### config.mk
export PLATFORM = ihp-sg13g2
export DESIGN_NAME = timer_ctrl
export DESIGN_NICKNAME = d
export VERILOG_FILES = /design/src/rtl/timer_ctrl_pkg.sv /design/src/rtl/timer_ctrl_tick_prescaler.sv /design/src/rtl/timer_ctrl.sv
export SDC_FILE = /design/constraint.sdc
export NUM_CORES = 1
export LEC_CHECK = 0
export BUFFER_PORTS_ARGS = -buffer_cell sg13g2_buf_4
export CORE_MARGIN = 35
export CORE_UTILIZATION = 59
export DETAILED_ROUTE_END_ITERATION = 12
export PLACE_DENSITY = 0.88
export SETUP_SLACK_MARGIN = 0.15
export SLEW_MARGIN = 20
export SYNTH_ARGS = -nofsm -noshare
export SYNTH_HDL_FRONTEND = slang
export SYNTH_SLANG_ARGS = --single-unit
### constraint.sdc
create_clock -name clk -period 2.5 [get_ports clk]
set_input_delay 0.125 -clock clk [delete_from_list [all_inputs] [get_ports clk]]
set_output_delay 0.125 -clock clk [all_outputs]
set_load 0.02 [all_outputs]
### src/rtl/timer_ctrl_pkg.sv
// timer_ctrl shared types and constants.
// States, digit widths and preset saturation helper.
package timer_ctrl_pkg;

   typedef enum logic [2:0] {
      ST_IDLE,
      ST_LOAD,
      ST_RUN,
      ST_PAUSE,
      ST_DONE
   } state_t;

   localparam int KEY_W   = 4;
   localparam int UNITS_W = 4;
   localparam int TENS_W  = 3;
   localparam int MIN_W   = 4;

   localparam logic [KEY_W-1:0] MAX_TENS  = 4'd5;
   localparam logic [KEY_W-1:0] MAX_DIGIT = 4'd9;

   // Raw keypad fields; tens is narrowed only when driven out.
   typedef struct packed {
      logic [MIN_W-1:0]   min;
      logic [KEY_W-1:0]   tens;
      logic [UNITS_W-1:0] units;
   } preset_t;

   function automatic logic [TENS_W-1:0] sat_tens(
      input logic [KEY_W-1:0] t
   );
      logic [KEY_W-1:0] v;
      v = (t > MAX_TENS) ? MAX_TENS : t;
      return v[TENS_W-1:0];
   endfunction

endpackage

### src/rtl/timer_ctrl_tick_prescaler.sv
// Count-tick prescaler for timer_ctrl.
// Wraps every TICK_DIV enabled cycles; restart zeroes it.
module tick_prescaler #(
   parameter int TICK_DIV = 100
) (
   input  logic clk,
   input  logic clearn,
   input  logic restart,
   input  logic run,
   output logic tick
);

   localparam int CW = $clog2(TICK_DIV);
   localparam logic [CW-1:0] LAST = CW'(TICK_DIV - 1);

   logic [CW-1:0] cnt;

   always_ff @(posedge clk or negedge clearn) begin
      if (!clearn) begin
         cnt <= '0;
      end else if (restart) begin
         cnt <= '0;
      end else if (run) begin
         cnt <= (cnt == LAST) ? '0 : cnt + CW'(1);
      end
   end

   assign tick = (cnt == LAST);

endmodule

### src/rtl/timer_ctrl.sv
// Run controller for the min:sec countdown timer.
// Holds the keypad preset, drives load/enable/clear of the digit chain.
module timer_ctrl
   import timer_ctrl_pkg::*;
#(
   parameter int TICK_DIV = 100
) (
   input  logic               clk,
   input  logic               clearn,
   input  logic               start,
   input  logic               stop,
   input  logic               clr,
   input  logic               key_valid,
   input  logic [KEY_W-1:0]   key_data,
   input  logic               units_zero,
   input  logic               tens_zero,
   input  logic               min_zero,
   output logic [UNITS_W-1:0] units_data,
   output logic [TENS_W-1:0]  tens_data,
   output logic [MIN_W-1:0]   min_data,
   output logic               cnt_loadn,
   output logic               cnt_en,
   output logic               cnt_clearn,
   output logic               running,
   output logic               paused,
   output logic               done
);

   state_t  state, state_nx;
   preset_t pre, pre_nx;
   logic    clr_q, clr_nx;
   logic    all_zero;
   logic    preset_zero;
   logic    key_ok;
   logic    tick;
   logic    presc_run;
   logic    presc_restart;

   assign all_zero    = units_zero & tens_zero & min_zero;
   assign preset_zero = (pre == '0);
   assign key_ok      = key_valid && (key_data <= MAX_DIGIT);

   assign presc_restart = (state == ST_LOAD);
   assign presc_run     = (state == ST_RUN) && !stop && !clr;

   tick_prescaler #(
      .TICK_DIV (TICK_DIV)
   ) u_presc (
      .clk     (clk),
      .clearn  (clearn),
      .restart (presc_restart),
      .run     (presc_run),
      .tick    (tick)
   );

   always_ff @(posedge clk or negedge clearn) begin
      if (!clearn) begin
         state <= ST_IDLE;
         pre   <= '0;
         clr_q <= 1'b0;
      end else begin
         state <= state_nx;
         pre   <= pre_nx;
         clr_q <= clr_nx;
      end
   end

   always_comb begin
      state_nx = state;
      pre_nx   = pre;
      clr_nx   = 1'b0;
      unique case (state)
         ST_IDLE: begin
            if (clr) begin
               pre_nx = '0;
               clr_nx = 1'b1;
            end else if (stop) begin
               state_nx = ST_IDLE;
            end else if (start) begin
               if (!preset_zero) state_nx = ST_LOAD;
            end else if (key_ok) begin
               pre_nx = '{min:   pre.tens,
                          tens:  pre.units,
                          units: key_data};
            end
         end
         ST_LOAD: begin
            state_nx = ST_RUN;
         end
         ST_RUN: begin
            if (clr) begin
               state_nx = ST_IDLE;
               pre_nx   = '0;
               clr_nx   = 1'b1;
            end else if (stop) begin
               state_nx = ST_PAUSE;
            end else if (all_zero) begin
               state_nx = ST_DONE;
            end
         end
         ST_PAUSE: begin
            if (clr) begin
               state_nx = ST_IDLE;
               pre_nx   = '0;
               clr_nx   = 1'b1;
            end else if (start && !stop) begin
               state_nx = ST_RUN;
            end
         end
         ST_DONE: begin
            if (clr) begin
               state_nx = ST_IDLE;
               pre_nx   = '0;
               clr_nx   = 1'b1;
            end else if (stop || start) begin
               state_nx = ST_IDLE;
            end
         end
         default: begin
            state_nx = ST_IDLE;
         end
      endcase
   end

   assign units_data = pre.units;
   assign tens_data  = sat_tens(pre.tens);
   assign min_data   = pre.min;

   assign cnt_loadn  = (state != ST_LOAD);
   assign cnt_clearn = ~clr_q;
   // Suppressed on the cycle a request or terminal zero is seen.
   assign cnt_en     = (state == ST_RUN) & tick & ~all_zero
                     & ~stop & ~clr;

   assign running = (state == ST_LOAD) || (state == ST_RUN);
   assign paused  = (state == ST_PAUSE);
   assign done    = (state == ST_DONE);

endmodule

==> impl_metrics.toml, run 1 <==
[power_and_ir_drop]
ir_drop_uv = 3710
reg_power_frac = 0.551
leakage_nw = 67.1
internal_power_uw = 837
total_switching_power_uw = 352
power_density_mw_per_mm2 = 431
switching_share = 0.296
share_clk_of_total_power = 0.100
combPwrFrac = 0.350

[timing]
fanout_violations = 0
setup_viol = 0
post-route-period-util = 0.620
setup_slack_ps = 950
final.setup.tns_ps = 0
worst_case_headroom_to_the_max_slew_limit = 0.873
finalWorstPathRequiredPeriod_ps = 1550
rsz_0062_raised_after_global_routing = "no"
max_freq_ghz = 0.645
timing.final.max_slew_violations = 0
timing_worst_slew_pin_value_ps = 319
report.final.hold_viol_count = 0
fin_worst_hold_slack_ps = 78.3
skew_ps = 12.5

[floorplan]
coreArea_mm2 = 0.00357
io_pins = 30
rows = 15
nWellTaps = 0
die_h_um = 133
floorplan.initialDensity = 0.660
die_width_um = 133
die-area_mm2 = 0.0177

[synth]
synthesis.area_mm2 = 0.00235
synth-compound-area-share = 0.104
synth.distinct_cells = 27
synth_xor_xnor_area_share = 0.0247
ys_warns = 1
synth_top_area_frac = 0.479
synth-simple-area-share = 0.271
post_synth_most_frequent_cells = "sg13g2_dfrbpq_1, sg13g2_inv_1, sg13g2_nand3_1"
yosys_most_used_dff = "sg13g2_dfrbpq_1"
yosys_register_bits = 23
multiplexer_area_fraction_after_synthesis = 0.00849
leading_cell_type_by_number_of_instances_after_synthesis = "sg13g2_dfrbpq_1"
post_synth_main_area_contributors = "sg13g2_dfrbpq_1, sg13g2_nand3_1, sg13g2_o21ai_1, sg13g2_inv_1, sg13g2_nor2_1"
yosysTopAreaCell = "sg13g2_dfrbpq_1"
synthesis.nets = 168
synth_sequential_area_ratio = 0.479
main_combinational_cell_family_by_area_after_synthesis = "simple AND/OR/NAND/NOR gates"
synthesis.instances = 155
syn_area_per_cell_um2 = 15.2

[layout]
layout_cell_share_with_drive_strength_beyond_1 = 0.207
diodes = 0
synthToLayoutAreaGrowth_pct = 17.4
fin_nets = 202
final_core_util = 0.774

[route]
vias_per_cell = 6.26
vias = 1177
first_iter_violations = 102
detailed_router_iteration_count_before_antenna_repair = 4
detail_route.drc_violations = 0
wl_per_cell_um = 25.5
post_route_ant_nets = 0
route.final.wire_length_um = 4790

[placement]
numPortBuffers = 29
place.detailed.hpwl_um = 3990
detailedPlace.worstSlack_ps = 1010
finalWeightedCongestion = 0.492

[clocking]
clockBufferDepth = 2
worst_skew_pair.late_latency_ps = 200
tritoncts.num_buffers = 5
cts.clk_slew.worst_paths_ps = 70
cts.repair.resized = 0
cts.sinks = 23
hold_buffers = 0
ctsRootBufferMaster = "sg13g2_buf_2"
setup_bufs_post_cts = 0
tritoncts = "done"
maximum_level_of_the_cts_h_tree = 2

[global_route]
grt_first_pass_wirelength_um = 7500
grt_overflow_total = 0
grt_resource_usage_total = 0.0371
grt_pass1_vias = 1146
pin_count_of_the_biggest_net_entering_global_routing = 9
antenna_violations_before_repair = 0

[critical_path]
startpoint_type = "register"
r2r_end = "units_data[2]$_DFFE_PN0P_"
setup.worst_path.end_class = "register"
r2r_cells = 9
crit_startpoint = "state[2]$_DFFE_PN0P_"
crit_fanout = 8
setup.worst_path.end = "units_data[2]$_DFFE_PN0P_"
worst_ep_arrival_time_ps = 1620
reg2reg_from = "state[2]$_DFFE_PN0P_"
timing.setup.critical_path_class = "reg2reg"
worstPathRequired_ps = 2570
r2r_setup_slk_ps = 950

[run]
max-cap-violations = 0

[worst_hold_path]
hold_path_class = "in2reg"

[status]
outcome = "finished, final reports clean"
[worst min path at each step]
stage                           start                        end  cells past startpoint
after detailed placement  key_data[0]  units_data[0]$_DFFE_PN0P_                      3
final                     key_data[0]  units_data[0]$_DFFE_PN0P_                      3
after CTS                 key_data[0]  units_data[0]$_DFFE_PN0P_                      3
after global placement    key_data[0]  units_data[0]$_DFFE_PN0P_                      3
after floorplan                clearn            clr_q$_DFF_PN0_                      0
after global routing      key_data[0]  units_data[0]$_DFFE_PN0P_                      3
[metal layers]
metal / track usage / up-vias / routed length, um
Metal1: - / 600 / -
Metal2: 0.0888 / 548 / 2410
Metal3: 0.0622 / 29 / 2220
Metal4: 0 / 0 / 149
Metal5: 0 / - / 0
[flip-flops by register name, indices dropped and copies added (netlist names)]
register and flops:
state 3, pre 4, clr_q 1, min_data 4, u_presc.cnt 7, units_data 4
[worst max-delay path, stage by stage (launching register included)]
cell and delay (ps):
sg13g2_dfrbpq_1 230, sg13g2_buf_1 130, sg13g2_nor4_2 160, sg13g2_nand4_1 170
sg13g2_nand2b_2 90, sg13g2_buf_1 130, sg13g2_buf_1 140, sg13g2_buf_1 180
sg13g2_nand3_1 120, sg13g2_o21ai_1 60
[cell families (layout without fill, tap and decap cells)]
| kind of cell | after synthesis | count (layout) |
|---|---|---|
| flops | 23 | 23 |
| buf+inv | 35 | 68 |
| mux | 1 | 1 |
| simple gates | 66 | 66 |
| xor+xnor | 4 | 4 |
| compound gates | 26 | 26 |
[layout make-up]
| class | instances | area, um2 |
|---|---|---|
| repair buffers | 41 | 508 |
| multi-input cells | 97 | 960 |
| clock inverters | 1 | 5.44 |
| clock buffers | 5 | 45.4 |
| flip-flops and latches | 23 | 1130 |
| inverters | 21 | 114 |
| fillers | 164 | 806 |
[power groups by stage]
| stage | combinational (mW) | clock, mW | sequential [mW] |
|---|---|---|---|
| 2_1_floorplan | 0.304 | 0 | 0.645 |
| 3_3_place_gp | 0.403 | 0 | 0.659 |
| 3_5_place_dp | 0.420 | 0 | 0.664 |
| 4_1_cts | 0.422 | 0.120 | 0.654 |
| 5_1_grt | 0.457 | 0.134 | 0.661 |
| 6_report | 0.415 | 0.118 | 0.655 |
[through the flow]
step / power [mW] / instance area, um2 / std cells
detailed placement: 1.08 / 2710 / 182
CTS: 1.20 / 2760 / 188
finish: 1.19 / 2760 / 188
global route: 1.25 / 2760 / 188
global placement: 1.06 / 2710 / 182
floorplan: 0.949 / 2350 / 155
[cell usage in the layout (no fill, tap or decap), types with 2 or more instances in the layout]
cell | netlist | routed
sg13g2_nor2_1 | 10 | 10
sg13g2_nand3_1 | 16 | 16
sg13g2_xor2_1 | 3 | 3
sg13g2_nor4_2 | 2 | 2
sg13g2_nor3_1 | 5 | 5
sg13g2_a22oi_1 | 3 | 3
sg13g2_nand4_1 | 4 | 4
sg13g2_nand2_1 | 8 | 8
sg13g2_inv_1 | 21 | 22
sg13g2_nand2b_1 | 4 | 4
sg13g2_nand2b_2 | 2 | 2
sg13g2_and3_1 | 2 | 2
sg13g2_a21oi_1 | 7 | 7
sg13g2_buf_2 | 1 | 5
sg13g2_nand3b_1 | 2 | 2
sg13g2_and2_1 | 5 | 5
sg13g2_buf_1 | 9 | 12
sg13g2_o21ai_1 | 15 | 15
sg13g2_dfrbpq_1 | 23 | 23
sg13g2_buf_4 | 2 | 29
sg13g2_nor4_1 | 4 | 4
No activity file was read; power rests on OpenSTA's default activity.
==> inputs of run 2 (changes only) <==
--- a/config.mk
+++ b/config.mk
@@ -7,9 +7,9 @@
 export LEC_CHECK = 0
 export BUFFER_PORTS_ARGS = -buffer_cell sg13g2_buf_4
 export CORE_MARGIN = 35
-export CORE_UTILIZATION = 59
+export CORE_UTILIZATION = 54
 export DETAILED_ROUTE_END_ITERATION = 12
-export PLACE_DENSITY = 0.88
+export PLACE_DENSITY = 0.82
 export SETUP_SLACK_MARGIN = 0.15
 export SLEW_MARGIN = 20
 export SYNTH_ARGS = -nofsm -noshare
==> constraint.sdc (replaced) <==
create_clock -name clk -period 1.6 [get_ports clk]
set_input_delay 0.08 -clock clk [delete_from_list [all_inputs] [get_ports clk]]
set_output_delay 0.08 -clock clk [all_outputs]
set_load 0.02 [all_outputs]
==> impl_metrics.toml, run 2 (same netlist as run 1, synthesis figures left out) <==
[critical_path]
worst_ep_arrival_time_ps = 1390
worstPathRequired_ps = 1670
startpoint_type = "register"
worstPathCellList = "buf_1, nand2b_1, and3_1, nand2b_2, buf_1, nand3_1, o21ai_1"
setup.worst_path.end_class = "register"
worst_path_most_repeated_cell = "sg13g2_buf_1"
crit_fanout = 8
timing.setup.critical_path_class = "reg2reg"
critical_path.max_stage_delay_ps = 270
critical-path-slowest-cell = "sg13g2_dfrbpq_1"

[timing]
finalWorstPathRequiredPeriod_ps = 1320
fin_worst_hold_slack_ps = 43.3
timing_worst_slew_pin_value_ps = 311
worst_case_headroom_to_the_max_slew_limit = 0.876
rsz_0062_raised_after_global_routing = "no"
report.final.hold_viol_count = 0
fanout_violations = 0
timing.final.max_slew_violations = 0
max_freq_ghz = 0.756
skew_ps = 8.27
final.setup.tns_ps = 0
setup_viol = 0
post-route-period-util = 0.826

[clocking]
tritoncts = "done"
cts.sinks = 23
worst_skew_pair.late_latency_ps = 200
maximum_level_of_the_cts_h_tree = 2
cts.repair.resized = 0
clockBufferDepth = 2
hold_buffers = 0
ctsRootBufferMaster = "sg13g2_buf_2"
setup_bufs_post_cts = 0
tritoncts.num_buffers = 5
cts.clk_slew.worst_paths_ps = 70

[layout]
synthToLayoutAreaGrowth_pct = 17.1
finalNonFillerCells = 187
layout_cell_share_with_drive_strength_beyond_1 = 0.209
final_area_mm2 = 0.00275
largest_register_ffs = 7
most-common-layout-cells = "sg13g2_buf_4, sg13g2_dfrbpq_1, sg13g2_inv_1, sg13g2_nand3_1, sg13g2_o21ai_1"
fin_nets = 201
top_register = "u_presc.cnt"
layout_commonest_cell = "sg13g2_buf_4"
final_core_util = 0.692
diodes = 0

[global_route]
grt_overflow_total = 0
antenna_violations_before_repair = 0
grt_first_pass_wirelength_um = 7120
pin_count_of_the_biggest_net_entering_global_routing = 9
grt_resource_usage_total = 0.0351
grt_pass1_vias = 1146

[status]
outcome = "finished, final reports clean"

[floorplan]
rows = 16
coreArea_mm2 = 0.00398
die_width_um = 136
nWellTaps = 0
die_h_um = 136
die-area_mm2 = 0.0185
io_pins = 30
floorplan.initialDensity = 0.591

[placement]
finalWeightedCongestion = 0.512
numPortBuffers = 29
place_area_mm2 = 0.00270
dpl.cell_count = 181
place.detailed.hpwl_um = 3850

[power_and_ir_drop]
power_density_mw_per_mm2 = 672
ir_drop_uv = 5210
leakage_nw = 95.5

[route]
vias = 1117
detailed_router_iteration_count_before_antenna_repair = 4
route.final.wire_length_um = 4680
wl_per_cell_um = 25.0
vias_per_cell = 5.97
detail_route.drc_violations = 0
post_route_ant_nets = 0
first_iter_violations = 63

[worst_hold_path]
hold_path_class = "in2reg"

[run]
max-cap-violations = 0
run 2: changes by cell type in the layout (fill, tap and decap cells not counted):
cell | previous run | this run
sg13g2_buf_1 | 12 | 11
run 2: worst paths after layout:
path                                          from                        end  slack (ps)  depth (start not counted)
min in group asynchronous                   clearn  units_data[0]$_DFFE_PN0P_          70                          1
hold / removal                         key_data[0]  units_data[0]$_DFFE_PN0P_          40                          3
hold reg to reg            min_data[1]$_DFFE_PN0P_    min_data[1]$_DFFE_PN0P_         320                          2
max in group asynchronous                   clearn       state[1]$_DFFE_PN0P_        1100                          3
setup reg to reg              state[1]$_DFFE_PN0P_  units_data[3]$_DFFE_PN0P_         280                          7
setup / recovery              state[1]$_DFFE_PN0P_  units_data[3]$_DFFE_PN0P_         280                          7
run 2: critical path: cells and delay by family (launching register included):
family          cells  cell delay [ps]
flops               1              270
buf+inv             2              340
compound gates      1               50
simple gates        4              530
run 2: per-stage QoR:
step / power, mW / worst slack, ps
2_1_floorplan: 1.48 / 533
3_3_place_gp: 1.66 / 386
3_5_place_dp: 1.69 / 312
4_1_cts: 1.87 / 279
5_1_grt: 1.95 / 159
6_report: 1.85 / 278
run 2: metal layers:
layer   vias up  global-route usage  routed length (um)
Metal2      499              0.0776                2320
Metal1      596                   -                   -
Metal5        -                   0                   0
Metal4        0                   0                  61
Metal3       22              0.0641                2300
run 2: power breakdown:
group / internal, mW / switching, mW
logic: 0.291 / 0.349
registers: 0.949 / 0.0789
clock network: 0.0644 / 0.116
run 2: area by class of cell:
cell class / count / area (um2)
timing repair buffer: 40 / 501
multi-input combinational: 97 / 960
clock inverter: 1 / 5.44
inverter: 21 / 114
sequential: 23 / 1130
clock buffer: 5 / 45.4
fill: 187 / 1220
==> inputs of run 3 (changes only) <==
--- a/config.mk
+++ b/config.mk
@@ -7,9 +7,9 @@
 export LEC_CHECK = 0
 export BUFFER_PORTS_ARGS = -buffer_cell sg13g2_buf_4
 export CORE_MARGIN = 35
-export CORE_UTILIZATION = 54
+export CORE_UTILIZATION = 49
 export DETAILED_ROUTE_END_ITERATION = 12
-export PLACE_DENSITY = 0.82
+export PLACE_DENSITY = 0.79
 export SETUP_SLACK_MARGIN = 0.15
 export SLEW_MARGIN = 20
 export SYNTH_ARGS = -nofsm -noshare
==> constraint.sdc (replaced) <==
create_clock -name clk -period 1.2 [get_ports clk]
set_input_delay 0.06 -clock clk [delete_from_list [all_inputs] [get_ports clk]]
set_output_delay 0.06 -clock clk [all_outputs]
set_load 0.02 [all_outputs]
==> impl_metrics.toml, run 3 (same netlist as run 1, synthesis figures left out) <==
[floorplan]
die_width_um = 139
rows = 17
io_pins = 30
coreArea_mm2 = 0.00444
floorplan.initialDensity = 0.529
nWellTaps = 0
die-area_mm2 = 0.0194
die_h_um = 139

[placement]
detailedPlace.worstSlack_ps = 67.4
finalWeightedCongestion = 0.485
place.detailed.hpwl_um = 4020
numPortBuffers = 29

[global_route]
pin_count_of_the_biggest_net_entering_global_routing = 9
grt_first_pass_wirelength_um = 7770
antenna_violations_before_repair = 0
grt_overflow_total = 0
grt_pass1_vias = 1230
grt_resource_usage_total = 0.0351

[route]
post_route_ant_nets = 0
wl_per_cell_um = 26.3
detailed_router_iteration_count_before_antenna_repair = 4
route.final.wire_length_um = 5470
vias = 1238
first_iter_violations = 38
vias_per_cell = 5.95
detail_route.drc_violations = 0

[clocking]
cts.clk_slew.worst_paths_ps = 70
worst_skew_pair.late_latency_ps = 200
hold_buffers = 0
ctsRootBufferMaster = "sg13g2_buf_2"
tritoncts.num_buffers = 5
maximum_level_of_the_cts_h_tree = 2
tritoncts = "done"
clockBufferDepth = 2
cts.sinks = 23

[layout]
synthToLayoutAreaGrowth_pct = 29.9
layout_commonest_cell = "sg13g2_buf_4"
multiInputGateArea_mm2 = 0.00101
diodes = 0
top_register = "u_presc.cnt"
layout_cell_share_with_drive_strength_beyond_1 = 0.298
largest_register_ffs = 7
sequential_cell_area_mm2 = 0.00114
fin_nets = 222
most-common-layout-cells = "sg13g2_buf_4, sg13g2_buf_1, sg13g2_inv_1, sg13g2_dfrbpq_1, sg13g2_nand3_1"
fillers = 217

[timing]
rsz_0062_raised_after_global_routing = "yes"
skew_ps = 9.33
setup_viol = 0
setup_slack_ps = 120
max_freq_ghz = 0.926
timing.final.max_slew_violations = 0
final.setup.tns_ps = 0
timing_worst_slew_pin_value_ps = 224
finalWorstPathRequiredPeriod_ps = 1080
post-route-period-util = 0.900
worst_case_headroom_to_the_max_slew_limit = 0.911
report.final.hold_viol_count = 0
fanout_violations = 0

[worst_hold_path]
hold_path_class = "in2reg"

[run]
max-cap-violations = 0

[power_and_ir_drop]
ir_drop_uv = 8460
power.total_mw = 2.73
leakage_nw = 109
power_density_mw_per_mm2 = 894

[critical_path]
critical_path.max_stage_delay_ps = 230
worst_ep_arrival_time_ps = 1170
startpoint_type = "register"
critical-path-slowest-cell = "sg13g2_dfrbpq_2"
worstPathRequired_ps = 1290
timing.setup.critical_path_class = "reg2reg"
r2r_end = "state[1]$_DFFE_PN0P_"
setup.worst_path.end_class = "register"
worstPathCellList = "nor4_2, buf_1, a22oi_1, nand3_1, mux2_2"
crit_startpoint = "state[0]$_DFFE_PN0P_"
r2r_setup_slk_ps = 120
reg2reg_from = "state[0]$_DFFE_PN0P_"
r2r_cells = 5
setup.worst_path.end = "state[1]$_DFFE_PN0P_"
crit_fanout = 5

[status]
outcome = "finished, final reports clean"
-- run 3: through the flow --
stage | area [um2] | cells | utilization | hold WS [ps]
detailed placement | 2770 | 184 | 0.623 | 236
floorplan | 2350 | 155 | - | 157
global route | 3050 | 208 | 0.688 | 10.5
CTS | 2920 | 199 | 0.657 | 24.2
global placement | 2770 | 184 | 0.623 | 228
finish | 3050 | 208 | 0.688 | 24.5
-- run 3: how the worst min path moves through the flow --
stage	startpoint	endpoint	cells past startpoint
6_report	key_data[3]	units_data[3]$_DFFE_PN0P_	3
3_3_place_gp	key_data[2]	units_data[2]$_DFFE_PN0P_	3
5_1_grt	key_data[3]	units_data[3]$_DFFE_PN0P_	3
3_5_place_dp	key_data[0]	units_data[0]$_DFFE_PN0P_	3
2_1_floorplan	clearn	clr_q$_DFF_PN0_	0
4_1_cts	key_data[0]	units_data[0]$_DFFE_PN0P_	3
-- run 3: per-layer routing --
layer,global-route usage,part of all wire,vias up,routed length [um]
Metal2,0.0864,0.54,564,2960
Metal5,0,0,-,0
Metal1,-,-,641,-
Metal4,0.00113,0.037,0,205
Metal3,0.0561,0.42,33,2310
-- run 3: area by class of cell --
| cell class | count | share of cell area |
|---|---|---|
| repair buffers | 61 | 0.242 |
| clock inverters | 1 | 0.00178 |
| multi-input cells | 97 | 0.331 |
| inverters | 21 | 0.0374 |
| clock buffers | 5 | 0.0149 |
| flip-flops and latches | 23 | 0.373 |
-- run 3: worst max-delay path: cells and delay by family, from the launching register on --
family | cells | cell delay, ps
compound gates | 1 | 130
buf+inv | 1 | 140
flops | 1 | 230
mux | 1 | 190
simple gates | 2 | 280
-- run 3: report_power, final --
| group | switching (mW) | internal, mW |
|---|---|---|
| logic | 0.530 | 0.549 |
| clock network | 0.161 | 0.0861 |
| registers | 0.126 | 1.28 |
-- run 3: what timing repair did --
item / 4_1_cts / 5_1_grt
pin swaps: 5 / 8
endpoints found under the setup margin: 20 / 20
resized for setup: 10 / 13
setup buffers: 9 / 9
